File: src/rtl/axilite_csr_pkg.sv
// Definitions shared by the CSR AXI4-Lite write and read channels: response
// codes, the write-channel FSM encoding, and the helper for the address shift.
package axilite_csr_pkg;

    localparam logic [1:0] RESP_OKAY   = 2'b00;
    localparam logic [1:0] RESP_EXOKAY = 2'b01;
    localparam logic [1:0] RESP_SLVERR = 2'b10;
    localparam logic [1:0] RESP_DECERR = 2'b11;

    typedef enum logic [1:0] {
        WR_IDLE   = 2'd0,
        WR_COMMIT = 2'd1,
        WR_RESP   = 2'd2
    } wr_state_e;

    // Number of low byte-address bits to drop to get a register index.
    // A 32-bit bus drops 2 bits and a 64-bit bus drops 3 bits.
    function automatic int aligned_index_shift(input int data_width);
        return $clog2(data_width / 8);
    endfunction

endpackage

File: src/rtl/axilite_csr_reg_bank.sv
// CSR storage. Merges the strobed and bit-masked write into the selected
// register and produces a one-cycle write pulse for that register.
module axilite_csr_reg_bank #(
    parameter int                             NUM_REGS      = 4,
    parameter int                             DATA_WIDTH    = 32,
    parameter int                             IDX_W         = 2,
    parameter logic [NUM_REGS*DATA_WIDTH-1:0] WRITABLE_MASK = '1,
    parameter logic [NUM_REGS*DATA_WIDTH-1:0] RESET_VALUE   = '0
) (
    input  logic                           clk,
    input  logic                           rst,
    input  logic                           we,
    input  logic [IDX_W-1:0]               idx,
    input  logic [DATA_WIDTH-1:0]          wdata,
    input  logic [DATA_WIDTH/8-1:0]        wstrb,
    output logic [NUM_REGS*DATA_WIDTH-1:0] regs,
    output logic [NUM_REGS-1:0]            wr_pulse
);

    localparam int NUM_LANES = DATA_WIDTH / 8;

    // Byte strobes widened to a per-bit mask. This mask is shared by all registers.
    logic [DATA_WIDTH-1:0] lane_mask;

    genvar gi;
    generate
        for (gi = 0; gi < NUM_LANES; gi++) begin : g_lane
            assign lane_mask[gi*8 +: 8] = {8{wstrb[gi]}};
        end

        for (gi = 0; gi < NUM_REGS; gi++) begin : g_reg
            localparam logic [DATA_WIDTH-1:0] REG_RESET = RESET_VALUE[gi*DATA_WIDTH +: DATA_WIDTH];
            localparam logic [DATA_WIDTH-1:0] REG_WMASK = WRITABLE_MASK[gi*DATA_WIDTH +: DATA_WIDTH];

            logic [DATA_WIDTH-1:0] value_reg;
            logic [DATA_WIDTH-1:0] value_next;
            logic [DATA_WIDTH-1:0] bit_mask;
            logic                  pulse_reg;
            logic                  hit;

            assign hit        = we && (idx == IDX_W'(gi));
            // Only bits that are both strobed and writable take the new data.
            assign bit_mask   = lane_mask & REG_WMASK;
            assign value_next = (value_reg & ~bit_mask) | (wdata & bit_mask);

            // Register storage and a pulse that fires on any addressed commit, including an all-zero strobe.
            always_ff @(posedge clk) begin
                if (rst) begin
                    value_reg <= REG_RESET;
                    pulse_reg <= 1'b0;
                end else begin
                    pulse_reg <= hit;
                    if (hit) begin
                        value_reg <= value_next;
                    end
                end
            end

            assign regs[gi*DATA_WIDTH +: DATA_WIDTH] = value_reg;
            assign wr_pulse[gi]                      = pulse_reg;
        end
    endgenerate

endmodule

File: src/rtl/axilite_csr_write_channel.sv
// AXI4-Lite write channel for the CSR bank. AW and W are captured separately
// in any order. The write is then committed and one B response is returned.
// Only one write is in flight at a time.
module axilite_csr_write_channel
    import axilite_csr_pkg::*;
#(
    parameter int                             NUM_REGS      = 4,
    parameter int                             DATA_WIDTH    = 32,
    parameter int                             ADDR_SIZE     = 32,
    parameter logic [NUM_REGS*DATA_WIDTH-1:0] WRITABLE_MASK = '1,
    parameter logic [NUM_REGS*DATA_WIDTH-1:0] RESET_VALUE   = '0
) (
    input  logic                           clk,
    input  logic                           rst,
    input  logic [ADDR_SIZE-1:0]           awaddr,
    input  logic                           awvalid,
    output logic                           awready,
    input  logic [DATA_WIDTH-1:0]          wdata,
    input  logic [DATA_WIDTH/8-1:0]        wstrb,
    input  logic                           wvalid,
    output logic                           wready,
    output logic [1:0]                     bresp,
    output logic                           bvalid,
    input  logic                           bready,
    output logic [NUM_REGS*DATA_WIDTH-1:0] regs,
    output logic [NUM_REGS-1:0]            wr_pulse
);

    localparam int ADDR_LSB = aligned_index_shift(DATA_WIDTH);
    localparam int IDX_W    = (NUM_REGS > 1) ? $clog2(NUM_REGS) : 1;

    wr_state_e state_reg, state_next;

    logic                    awready_reg, awready_next;
    logic                    wready_reg,  wready_next;
    logic                    bvalid_reg,  bvalid_next;
    logic [1:0]              bresp_reg,   bresp_next;

    logic                    aw_held_reg;
    logic                    w_held_reg;
    logic [ADDR_SIZE-1:0]    aw_addr_reg;
    logic [DATA_WIDTH-1:0]   w_data_reg;
    logic [DATA_WIDTH/8-1:0] w_strb_reg;

    logic                    aw_hs, w_hs, b_hs;
    logic                    aw_held_now, w_held_now;
    logic                    commit;
    logic [ADDR_SIZE-1:0]    word_idx;
    logic                    in_range;

    // The ready signals are high only in IDLE, so a handshake can only happen there.
    assign aw_hs       = awvalid && awready_reg;
    assign w_hs        = wvalid && wready_reg;
    assign b_hs        = bvalid_reg && bready;
    assign aw_held_now = aw_held_reg || aw_hs;
    assign w_held_now  = w_held_reg || w_hs;

    // The compare uses the full address width, so large addresses cannot alias onto a valid register.
    assign word_idx = aw_addr_reg >> ADDR_LSB;
    assign in_range = (word_idx < ADDR_SIZE'(NUM_REGS));

    // State and registered handshake outputs.
    always_ff @(posedge clk) begin
        if (rst) begin
            state_reg   <= WR_IDLE;
            awready_reg <= 1'b0;
            wready_reg  <= 1'b0;
            bvalid_reg  <= 1'b0;
            bresp_reg   <= RESP_OKAY;
        end else begin
            state_reg   <= state_next;
            awready_reg <= awready_next;
            wready_reg  <= wready_next;
            bvalid_reg  <= bvalid_next;
            bresp_reg   <= bresp_next;
        end
    end

    // Capture the AW and W beats. The held flags clear once the response is accepted.
    always_ff @(posedge clk) begin
        if (rst) begin
            aw_held_reg <= 1'b0;
            w_held_reg  <= 1'b0;
            aw_addr_reg <= '0;
            w_data_reg  <= '0;
            w_strb_reg  <= '0;
        end else begin
            if (aw_hs) begin
                aw_held_reg <= 1'b1;
                aw_addr_reg <= awaddr;
            end
            if (w_hs) begin
                w_held_reg <= 1'b1;
                w_data_reg <= wdata;
                w_strb_reg <= wstrb;
            end
            if (state_reg == WR_RESP && b_hs) begin
                aw_held_reg <= 1'b0;
                w_held_reg  <= 1'b0;
            end
        end
    end

    // Next-state logic.
    always_comb begin
        state_next = state_reg;
        case (state_reg)
            WR_IDLE:   if (aw_held_now && w_held_now) state_next = WR_COMMIT;
            WR_COMMIT: state_next = WR_RESP;
            WR_RESP:   if (b_hs) state_next = WR_IDLE;
            default:   state_next = WR_IDLE;
        endcase
    end

    // Next values of the registered outputs, and the one-cycle commit strobe.
    always_comb begin
        awready_next = 1'b0;
        wready_next  = 1'b0;
        bvalid_next  = bvalid_reg;
        bresp_next   = bresp_reg;
        commit       = 1'b0;
        case (state_reg)
            WR_IDLE: begin
                // A ready drops on the same edge that captures its beat.
                awready_next = ~aw_held_now;
                wready_next  = ~w_held_now;
            end
            WR_COMMIT: begin
                commit      = 1'b1;
                bvalid_next = 1'b1;
                bresp_next  = in_range ? RESP_OKAY : RESP_SLVERR;
            end
            WR_RESP: begin
                if (b_hs) begin
                    bvalid_next  = 1'b0;
                    awready_next = 1'b1;
                    wready_next  = 1'b1;
                end
            end
            default: begin
                awready_next = 1'b0;
                wready_next  = 1'b0;
            end
        endcase
    end

    axilite_csr_reg_bank #(
        .NUM_REGS      (NUM_REGS),
        .DATA_WIDTH    (DATA_WIDTH),
        .IDX_W         (IDX_W),
        .WRITABLE_MASK (WRITABLE_MASK),
        .RESET_VALUE   (RESET_VALUE)
    ) u_reg_bank (
        .clk      (clk),
        .rst      (rst),
        .we       (commit && in_range),
        .idx      (word_idx[IDX_W-1:0]),
        .wdata    (w_data_reg),
        .wstrb    (w_strb_reg),
        .regs     (regs),
        .wr_pulse (wr_pulse)
    );

    assign awready = awready_reg;
    assign wready  = wready_reg;
    assign bvalid  = bvalid_reg;
    assign bresp   = bresp_reg;

endmodule

File: config.mk
export PLATFORM = ihp-sg13g2
export DESIGN_NAME = axilite_csr_write_channel
export DESIGN_NICKNAME = d
export VERILOG_FILES = /design/src/rtl/axilite_csr_pkg.sv /design/src/rtl/axilite_csr_reg_bank.sv /design/src/rtl/axilite_csr_write_channel.sv
export SDC_FILE = /design/constraint.sdc
export NUM_CORES = 1
export LEC_CHECK = 0
export BUFFER_PORTS_ARGS = -buffer_cell sg13g2_buf_1
export CORE_MARGIN = 20
export CORE_UTILIZATION = 51
export CTS_CLUSTER_SIZE = 8
export DETAILED_ROUTE_END_ITERATION = 6
export GPL_TIMING_DRIVEN = 0
export PLACE_DENSITY = 0.77
export SETUP_SLACK_MARGIN = 0.15
export SLEW_MARGIN = 20
export SYNTH_ARGS = -nofsm -noshare
export SYNTH_HDL_FRONTEND = slang
export SYNTH_SLANG_ARGS = --single-unit
File: constraint.sdc
create_clock -name clk -period 3.15 [get_ports clk]
set_input_delay 0.315 -clock clk [delete_from_list [all_inputs] [get_ports clk]]
set_output_delay 0.315 -clock clk [all_outputs]
set_load 0.05 [all_outputs]
== Yosys cells after proc, flatten, opt, wreduce, memory -nomap -nowiden ==
Index checks and enable logic that the tools add are counted.

* Flip-flop bits (word level): 209
* Output and inout bits: 137
* Logic and storage cells: 66
* Input bits: 73

* Reduce and logical (&&, ||, !) cells: 18
* Bitwise gates (word level): 12
* $lt $le $gt $ge: 1
* Mux-type cells: 10
* Equal/unequal tests: 7

{| class="wikitable"
|+ Operator list
! cell !! count
|-
| AND 32 bit || 5
|-
| bitwise OR 32 bit || 4
|-
| inverter 32 bit || 1
|-
| < comparator 30 x 3 -> 1 bit, second input constant || 1
|-
| logical AND 1 bit || 10
|-
| == test 2 bit, second input constant || 3
|-
| two-way mux 2 bit || 3
|-
| case mux 1 bit (2 select lines) || 3
|-
| case mux 2 bit (3 select lines) || 1
|-
| == test 2 x 1 -> 1 bit, second input constant || 2
|-
| logical NOT 2 bit || 2
|-
| inequality test 2 bit, second input constant || 2
|-
| AND reduction 2 bit || 2
|-
| two-way mux 1 bit || 3
|-
| logical OR 1 bit || 2
|-
| inverter 1 bit || 2
|-
| nonzero test 2 bit || 1
|-
| OR reduction 2 bit || 1
|}

== Depth between registers and ports, before layout ==
Gate-level depths: netlist of the first run.

* Depth in word-level cells: 5
* Depth in mapped cells: 7
* Depth with buffers taken out: 4

== Cells and area by module ==
Synthesis of the first run repeated with hierarchy kept, for this count alone.

* Cells, all modules: 871
* Area total of the unflattened synthesis: 17360.2 um^2

{| class="wikitable"
|+ By module, submodules not included
! module !! seq. area each (um^2) !! times used !! cells an instance !! area each (um^2)
|-
| axilite_csr_reg_bank || 6466.5 || 1 || 533 || 11027.9
|-
| axilite_csr_write_channel || 3625.2 || 1 || 338 || 6332.3
|}

== Worst setup path after synthesis of the first run ==
Ideal clock, no wire load.

* Path kind: reg-to-reg
* From: register aw_addr_reg[17]
* To: register u_reg_bank.g_reg[3].value_reg[24]
* Library setup time: 122 ps
* Data required time: 3028 ps
* Clock period less this slack: 1266 ps
* Cell stages (with the launch flop): 7
* Arrival time: 1144 ps
* Path buffers: 2
* Path slack: 1884 ps
* Cells stage by stage: dfrbpq_1 -> nor4_1 -> nand4_1 -> buf_1 -> nor4_2 -> buf_4 -> mux2_1

* Word-level cells in the longest chain between the ends: 3

{| class="wikitable"
|+ Ends and longest elaborated chain
! element !! RTL line !! text
|-
| start: declaration || axilite_csr_write_channel.sv:41 || <nowiki>logic [ADDR_SIZE-1:0] aw_addr_reg;</nowiki>
|-
| start signal: assignment || axilite_csr_write_channel.sv:90 || <nowiki>aw_addr_reg <= awaddr;</nowiki>
|-
| < comparator 30 x 3 -> 1 bit || axilite_csr_write_channel.sv:60 || <nowiki>assign in_range = (word_idx < ADDR_SIZE'(NUM_REGS));</nowiki>
|-
| logical AND 1 bit || axilite_csr_write_channel.sv:156 || <nowiki>.we (commit && in_range),</nowiki>
|-
| logical AND 1 bit || axilite_csr_reg_bank.sv:41 || <nowiki>assign hit = we && (idx == IDX_W'(gi));</nowiki>
|-
| end signal: assignment || axilite_csr_reg_bank.sv:54 || <nowiki>value_reg <= value_next;</nowiki>
|-
| end: declaration || axilite_csr_reg_bank.sv:35 || <nowiki>logic [DATA_WIDTH-1:0] value_reg;</nowiki>
|}

Every way passes these cells.
A chain may end at the register's enable or synchronous reset.

== Worst setup path after layout of the first run ==
* From: input port rst
* To: register state_reg[1]

{| class="wikitable"
|+ RTL lines
! element !! RTL line !! text
|-
| start: declaration || axilite_csr_write_channel.sv:14 || <nowiki>input logic rst,</nowiki>
|-
| end signal: assignment || axilite_csr_write_channel.sv:71 || <nowiki>state_reg <= state_next;</nowiki>
|-
| end: declaration || axilite_csr_write_channel.sv:32 || <nowiki>wr_state_e state_reg, state_next;</nowiki>
|}

No word-level cell between the ends.

==> results_dict.tcl, run 1 <==
set metrics [dict create \
    yosysTopAreaCell "dfrbpq_1" \
    crit_type "in2reg" \
    powerDensity_mw_per_mm2 280 \
    cellLeakagePower_nw 790 \
    start_util 0.523 \
    syn_area_mm2 0.0169 \
    syn_to_final_growth_pct 27.7 \
    cap_violations 0 \
    peakVddDrop_v 0.00465 \
    status "completed" \
    finalSetupViolations 0 \
    synthTopCellsByCount "206 x dfrbpq_1, 168 x nor2b_1, 142 x nand2_1" \
    synth.most_common_cell "dfrbpq_1" \
    path_clk_slew_ns 0.03 \
    hold_violations 0 \
    vias_per_cell 5.18 \
    relSlewSlack 0.820 \
    first_global_vias 7378 \
    finClkSkew_ns 0.0115 \
    totalNegativeSetupSlack_ns 0 \
    synthCells 840 \
    ys_seq_area_frac 0.597 \
    die_w_um 222 \
    drv_fanout 0 \
    yosys_most_used_dff "dfrbpq_1" \
    cp-endpoint "state_reg[1]" \
    postCtsSetupRepairBufs 0 \
    grt_pass1_wl_mm 54.2 \
    r2r_slack_ns 1.46 \
    synth_top_area_frac 0.597 \
    period_share 0.548 \
    rows 47 \
    startpoint "rst" \
    final_nets 1400 \
    io_pins 210 \
    drtIter0Drc 282 \
    min_from "awaddr[30]" \
    grt_max_degree 9 \
    die_h_um 222 \
    routed_wirelength_mm 36.3 \
    cp_max_fo 8 \
    metal3_wirelength_mm 16.3 \
    fin_util 0.668 \
    gp_congestion 0.543 \
    port_buffers 205 \
    root_buffer "buf_8" \
    grt_util_all_layers 0.0973 \
    drv_slew 0 \
    hpwl_mm 29.5 \
    tap_cells 0 \
    drc_errors 0 \
    rsz0062_at_grt "no" \
    synth_cell_types 23 \
    h-tree-depth 2 \
    yosys_register_bits 206 \
    drt-metal2-wl_mm 19.4 \
    ys_warn_count 1 \
    fmaxAchievable_ghz 0.580 \
    ctsResizeCount 0 \
    globalRouteOverflowTotal 0 \
    reg2reg_to "u_reg_bank.g_reg[1].value_reg[17]" \
    vias 6874 \
    dieArea_mm2 0.0493 \
    fillers 1552 \
    cts.sinks 206 \
    reg2reg_depth 7 \
    routedWlPerCell_um 27.3 \
    insertedDiodeCount 0 \
    fin_crit_ns 1.72 \
    first_pass_iters 4 \
    antenna_found_initial 0 \
    worstSetupEndpointType "flop" \
    postCtsHoldBufs 0 \
    cp.arrival_ns 1.90 \
    route.metal4.wl_um 516 \
    avgSynthCellArea_um2 20.1 \
    top_layer_used "Metal4" \
    fp.coreArea_mm2 0.0323 \
    ctsLongestPathBuffers 3 \
    layout-drive-gt1-share 0.0474 \
    cts_made_buffers 31 \
    synth_area_leaders "dfrbpq_1 60%, mux2_1 14%, nor2b_1 9.0%" \
    largest_reg_flops 128 \
    min_path_type "in2reg" \
    antenna_left 0 \
    clkLatencyLatePin_ns 0.30 \
    cts_tree "done" \
    worst_slew_pin_slew_ns 0.451 \
    startpoint_type "input pin" \
    rr_startpoint "aw_addr_reg[18]" \
    required_ns 3.32 \
]
routing by layer:
| metal | track usage | vias up |
|---|---|---|
| Metal5 | 0 | - |
| Metal4 | 0.00144 | 0 |
| Metal3 | 0.156 | 78 |
| Metal2 | 0.240 | 3069 |
| Metal1 | - | 3727 |
placed cells by master (no fill, tap or decap), drive strengths merged, types with 2 or more instances in the layout:
cell | netlist | routed
nand3 | 2 | 2
buf | 67 | 349
and2 | 8 | 8
nor2 | 5 | 5
tiehi | 1 | 206
dfrbpq | 206 | 206
a21oi | 71 | 71
nor2b | 168 | 168
mux2 | 128 | 128
nand4 | 12 | 12
nor3 | 10 | 10
nand2b | 3 | 3
nand2 | 142 | 142
nor4 | 13 | 13
power breakdown:
| part | total (mW) | internal [mW] | switching [mW] |
|---|---|---|---|
| clock network | 2.14 | 1.40 | 0.740 |
| logic | 0.280 | 0.0830 | 0.196 |
| registers | 3.63 | 3.61 | 0.0182 |
| total | 6.05 | 5.09 | 0.954 |
kinds of logic after synthesis:
group,synth area share
compound gates,0.0381
buf+inv,0.0370
flops,0.597
mux,0.137
other cells,0.000858
simple gates,0.190
worst min-delay path by stage:
stage,to,slack (ns),cells after the start
after floorplan,w_data_reg[0],0.28,2
after global placement,w_data_reg[25],0.28,2
after detailed placement,w_data_reg[3],0.29,2
after CTS,aw_addr_reg[30],0.16,3
after global routing,aw_addr_reg[16],0.15,3
final,aw_addr_reg[30],0.18,3
worst max-delay path: stages:
cell and delay, ns:
buf_1 0.10, buf_1 0.24, buf_1 0.19, buf_1 0.26, buf_1 0.14, buf_1 0.20, buf_1 0.16, buf_1 0.21
nor2_1 0.09
through the flow:
stage	hold WS, ns	power (mW)	cells	area [µm²]	setup WS, ns
3_3_place_gp	0.285	3.90	1250	19900	1.55
3_5_place_dp	0.289	3.93	1294	20200	1.07
6_report	0.176	6.05	1328	21600	1.43
2_1_floorplan	0.276	3.82	1045	18400	1.88
5_1_grt	0.149	6.19	1328	21600	1.30
4_1_cts	0.156	6.06	1328	21600	1.40
area by class of cell:
| type | instances | area [µm²] | area share |
|---|---|---|---|
| Tie cell | 207 | 1500 | 0.0695 |
| Timing Repair Buffer | 249 | 1810 | 0.0837 |
| Clock buffer | 33 | 1390 | 0.0643 |
| Clock inverter | 1 | 7.26 | 0.000336 |
| Buffer | 67 | 626 | 0.0290 |
| Sequential cell | 206 | 10100 | 0.467 |
| Multi-Input combinational cell | 565 | 6180 | 0.286 |
(Power assumes the default switching activity.)
==> inputs of run 2 (changes only) <==
--- a/config.mk
+++ b/config.mk
@@ -7,11 +7,11 @@
 export LEC_CHECK = 0
 export BUFFER_PORTS_ARGS = -buffer_cell sg13g2_buf_1
 export CORE_MARGIN = 20
-export CORE_UTILIZATION = 51
+export CORE_UTILIZATION = 50
 export CTS_CLUSTER_SIZE = 8
 export DETAILED_ROUTE_END_ITERATION = 6
 export GPL_TIMING_DRIVEN = 0
-export PLACE_DENSITY = 0.77
+export PLACE_DENSITY = 0.79
 export SETUP_SLACK_MARGIN = 0.15
 export SLEW_MARGIN = 20
 export SYNTH_ARGS = -nofsm -noshare
==> constraint.sdc (replaced) <==
create_clock -name clk -period 1.4 [get_ports clk]
set_input_delay 0.14 -clock clk [delete_from_list [all_inputs] [get_ports clk]]
set_output_delay 0.14 -clock clk [all_outputs]
set_load 0.05 [all_outputs]
==> results_dict.tcl, run 2 (synthesis results as in run 1) <==
set metrics [dict create \
    status "completed" \
    first_global_vias 7537 \
    globalRouteOverflowTotal 0 \
    syn_to_final_growth_pct 34.2 \
    required_ns 1.58 \
    reg2reg_depth 8 \
    routedWlPerCell_um 26.7 \
    layout-drive-gt1-share 0.0749 \
    drtIter0Drc 325 \
    root_buffer "buf_8" \
    grt_max_degree 9 \
    cp_slowest_cell "and4_1" \
    cellLeakagePower_nw 770 \
    relSlewSlack 0.891 \
    insertedDiodeCount 0 \
    powerDensity_mw_per_mm2 610 \
    fin_cells 1389 \
    worst_slew_pin_slew_ns 0.272 \
    drv_slew 0 \
    fillers 1463 \
    cts_tree "done" \
    largest_reg_flops 128 \
    fp.coreArea_mm2 0.0326 \
    antenna_found_initial 0 \
    cts_made_buffers 31 \
    peakVddDrop_v 0.00728 \
    crit_top_cell "buf_8" \
    tap_cells 0 \
    io_pins 210 \
    startpoint_type "flop" \
    die_w_um 224 \
    antenna_left 0 \
    vias 7167 \
    vias_per_cell 5.16 \
    finClkSkew_ns 0.00836 \
    clkLatencyLatePin_ns 0.30 \
    gp_congestion 0.570 \
    fin_crit_ns 1.34 \
    ctsLongestPathBuffers 3 \
    grt_util_all_layers 0.0957 \
    port_buffers 205 \
    fin_util 0.697 \
    drv_fanout 0 \
    totalNegativeSetupSlack_ns 0 \
    drc_errors 0 \
    first_pass_iters 5 \
    cts.sinks 206 \
    grt_pass1_wl_mm 55.3 \
    finalSetupViolations 0 \
    path_buf_inv 4 \
    p_total_mw 13.8 \
    startpoint "aw_addr_reg[17]" \
    final_nets 1461 \
    place_area_mm2 0.0202 \
    rows 47 \
    dp_cells 1294 \
    design_area_mm2 0.0227 \
    cp_max_fo 8 \
    cap_violations 0 \
    path_clk_slew_ns 0.03 \
    die_h_um 224 \
    rr_startpoint "aw_addr_reg[17]" \
    hpwl_mm 29.1 \
    cp_cell_sequence "nor4_2 > and4_1 > buf_2 > buf_8 > buf_8 > nand4_1 > buf_4 > mux2_1" \
    start_util 0.519 \
    cp-endpoint "u_reg_bank.g_reg[1].value_reg[9]" \
    period_share 0.958 \
    layout_commonest_cell "buf_1" \
    h-tree-depth 2 \
    final_cell_mix "294 x buf_1, 206 x tiehi, 199 x dfrbpq_1, 168 x nor2b_1, 139 x nand2_1" \
    rsz0062_at_grt "yes" \
    min_path_type "in2reg" \
    crit_type "reg2reg" \
    dieArea_mm2 0.0501 \
    path_depth 8 \
    fmaxAchievable_ghz 0.746 \
    routed_wirelength_mm 37.1 \
    r2r_slack_ns 0.06 \
    crit_family "simple AND/OR/NAND/NOR gates" \
    worstSetupEndpointType "flop" \
    hold_violations 0 \
    reg2reg_to "u_reg_bank.g_reg[1].value_reg[9]" \
    cpPeakStageDelay_ns 0.22 \
    cp.arrival_ns 1.52 \
]
## run 2: cell count changes in the layout (fill, tap and decap cells not counted)
cell,change
buf_2,+6
dfrbpq_1,-7
dlygate4sd3_1,+39
nand2_2,+3
nand2_1,-3
nor4_1,-4
buf_8,+7
dfrbpq_2,+7
nor4_2,+4
nor3_1,-1
nor3_2,+1
buf_4,+13
buf_1,-4
## run 2: how the worst min path moves through the flow
stage | startpoint | to | slack [ns] | cells after the start
CTS | wdata[7] | w_data_reg[7] | 0.000007 | 3
floorplan | awaddr[10] | aw_addr_reg[10] | 0.25 | 2
global placement | w_data_reg[21] | w_data_reg[21] | 0.28 | 2
global route | awaddr[3] | aw_addr_reg[3] | 0.001 | 3
detailed placement | w_data_reg[21] | w_data_reg[21] | 0.29 | 2
finish | wdata[7] | w_data_reg[7] | 0.01 | 3
## run 2: worst reg2reg max path: cells and delay by family, from the launching register on
family	cells	stage delay, ns
flip-flops	1	0.18
AND/OR/NAND/NOR	3	0.50
buffers and inverters	4	0.39
multiplexers	1	0.15
## run 2: report_power, final
group / internal (mW) / switching, mW
registers: 8.12 / 0.0434
logic: 0.364 / 0.479
clock network: 3.15 / 1.68
## run 2: area by class of cell
type / instances / area [µm²] / area share
Sequential cell: 206 / 10100 / 0.445
Multi-Input combinational cell: 565 / 6240 / 0.275
Timing Repair Buffer: 310 / 2740 / 0.121
Tie cell: 207 / 1500 / 0.0662
Clock buffer: 33 / 1390 / 0.0612
Buffer: 67 / 706 / 0.0311
Clock inverter: 1 / 7.26 / 0.000320
## run 2: metal layers
metal	wire length (µm)	share of wire	up-vias	global-route usage
Metal2	20100	0.54	3182	0.243
Metal1	-	-	3845	-
Metal4	904	0.024	4	0.0000869
Metal5	68	0.0018	-	0
Metal3	16100	0.43	136	0.150
## run 2: what timing repair did
action | 4_1_cts | 5_1_grt
gates cloned | 0 | 0
hold buffers | 37 | 2
pin swaps | 19 | 13
hold endpoints to repair | 37 | 2
gates resized for setup | 35 | 25
setup buffers | 15 | 7
endpoints found under the setup margin | 192 | 182
## run 2: through the flow
stage	hold WS (ns)	setup WS, ns
5_1_grt	0.00106	-0.0554
4_1_cts	0.00000674	0.0308
2_1_floorplan	0.246	0.156
6_report	0.0143	0.0590
3_5_place_dp	0.289	-0.471
3_3_place_gp	0.285	-0.212
==> inputs of run 3 (changes only) <==
--- a/config.mk
+++ b/config.mk
@@ -5,6 +5,7 @@
 export SDC_FILE = /design/constraint.sdc
 export NUM_CORES = 1
 export LEC_CHECK = 0
+export ABC_AREA = 0
 export BUFFER_PORTS_ARGS = -buffer_cell sg13g2_buf_1
 export CORE_MARGIN = 20
 export CORE_UTILIZATION = 50
==> constraint.sdc (replaced) <==
create_clock -name clk -period 1.4 [get_ports clk]
set_input_delay 0 -clock clk [delete_from_list [all_inputs] [get_ports clk]]
set_output_delay 0 -clock clk [all_outputs]
set_load 0.05 [all_outputs]
==> results_dict.tcl, run 3 (synthesis results as in run 1) <==
set metrics [dict create \
    powerDensity_mw_per_mm2 601 \
    drc_errors 0 \
    cts_tree "done" \
    path_clk_slew_ns 0.03 \
    h-tree-depth 2 \
    worst_slew_pin_slew_ns 0.281 \
    seqPwrFrac 0.587 \
    rsz0062_at_grt "yes" \
    dp_cells 1294 \
    finalSetupViolations 0 \
    place_ws_ns -0.331 \
    first_pass_iters 4 \
    final_cell_mix "294 x buf_1, 206 x tiehi, 199 x dfrbpq_1, 168 x nor2b_1, 139 x nand2_1" \
    gp_congestion 0.570 \
    switching_power_mw 2.23 \
    relSlewSlack 0.888 \
    hold_violations 0 \
    vias 7325 \
    insertedDiodeCount 0 \
    final_nets 1489 \
    fmaxAchievable_ghz 0.734 \
    vias_per_cell 5.17 \
    worstSetupEndpointType "flop" \
    period_share 0.973 \
    comb_power_share 0.064 \
    first_global_vias 7696 \
    ctsLongestPathBuffers 3 \
    pwr-share-clk 0.348 \
    routed_wirelength_mm 37.9 \
    cts_made_buffers 31 \
    largest_reg_flops 128 \
    cellLeakagePower_nw 752 \
    fp.coreArea_mm2 0.0326 \
    drt-metal2-wl_mm 20.9 \
    fin_cells 1417 \
    port_buffers 205 \
    antenna_left 0 \
    peakVddDrop_v 0.00701 \
    grt_max_degree 9 \
    tap_cells 0 \
    cap_violations 0 \
    route.metal4.wl_um 741 \
    start_util 0.519 \
    die_w_um 224 \
    worst_slack_ns 0.0384 \
    drtIter0Drc 277 \
    antenna_found_initial 0 \
    switching_share 0.160 \
    grt_pass1_wl_mm 56.7 \
    drv_fanout 0 \
    min_path_type "in2reg" \
    cp.arrival_ns 1.54 \
    clkLatencyLatePin_ns 0.31 \
    finClkSkew_ns 0.00969 \
    dieArea_mm2 0.0501 \
    die_h_um 224 \
    totalNegativeSetupSlack_ns 0 \
    hpwl_mm 29.1 \
    holdWs_ns 0.0652 \
    metal3_wirelength_mm 16.3 \
    startpoint_type "flop" \
    drv_slew 0 \
    syn_to_final_growth_pct 36.8 \
    rows 47 \
    fillers 1432 \
    globalRouteOverflowTotal 0 \
    layout-drive-gt1-share 0.0734 \
    fin_crit_ns 1.36 \
    crit_type "reg2reg" \
    layout_commonest_cell "buf_1" \
    grt_util_all_layers 0.0983 \
    io_pins 210 \
    routedWlPerCell_um 26.8 \
    required_ns 1.58 \
    cts.sinks 206 \
    root_buffer "buf_8" \
    p_int_mw 11.7 \
    status "completed" \
    cp_max_fo 8 \
]
-- run 3: cell count changes in the layout (fill, tap and decap cells not counted), sizes merged --
| cell | change |
|---|---|
| dlygate4sd3 | +28 |
-- run 3: path summary, 6_finish.rpt --
path | from | endpoint | slack (ns) | depth (start not counted)
max reg2reg | aw_addr_reg[17] | u_reg_bank.g_reg[1].value_reg[9] | 0.04 | 8
min | wvalid | w_data_reg[9] | 0.07 | 5
min reg2reg | w_data_reg[2] | w_data_reg[2] | 0.29 | 2
max | aw_addr_reg[17] | u_reg_bank.g_reg[1].value_reg[9] | 0.04 | 8
-- run 3: per-layer routing --
layer	vias to the layer above	part of all wire	GRT usage
Metal1	3897	-	-
Metal2	3294	0.55	0.253
Metal3	134	0.43	0.151
Metal4	0	0.020	0.0000869
Metal5	-	0	0
-- run 3: timing repair --
item	in CTS	in global routing
hold endpoints to repair	69	0
gates resized for setup	33	24
endpoints found under the setup margin	184	182
hold buffers	67	0
pin swaps	19	15
setup buffers	15	7
gates cloned	0	0
-- run 3: stage by stage --
stage | power (mW) | utilization | instance area [µm²]
after floorplan | 8.60 | - | 18400
after global placement | 8.78 | 0.611 | 19900
after detailed placement | 8.84 | 0.620 | 20200
after CTS | 13.9 | 0.706 | 23000
after global routing | 14.2 | 0.710 | 23100
final | 13.9 | 0.710 | 23100
-- run 3: final cells by class --
| cell class | instances | area (µm²) | share of cell area |
|---|---|---|---|
| buffer | 67 | 706 | 0.0305 |
| multi-input combinational | 565 | 6240 | 0.270 |
| clock inverter | 1 | 7.26 | 0.000314 |
| clock buffer | 33 | 1390 | 0.0600 |
| timing repair buffer | 338 | 3180 | 0.138 |
| tie | 207 | 1500 | 0.0649 |
| sequential | 206 | 10100 | 0.437 |
-- run 3: critical path, stage by stage, from the launching register on --
cell and delay (ns):
dfrbpq_2 0.18, nor4_2 0.18, and4_1 0.22, buf_2 0.11
buf_8 0.07, buf_2 0.07, nand4_1 0.11, buf_4 0.15
mux2_1 0.15
-- run 3: power groups by stage --
stage	Combinational (mW)	Clock, mW	Sequential, mW
finish	0.897	4.84	8.17
floorplan	0.374	0	8.23
CTS	0.818	4.87	8.16
global placement	0.552	0	8.22
detailed placement	0.610	0	8.23
global route	0.979	5.08	8.17
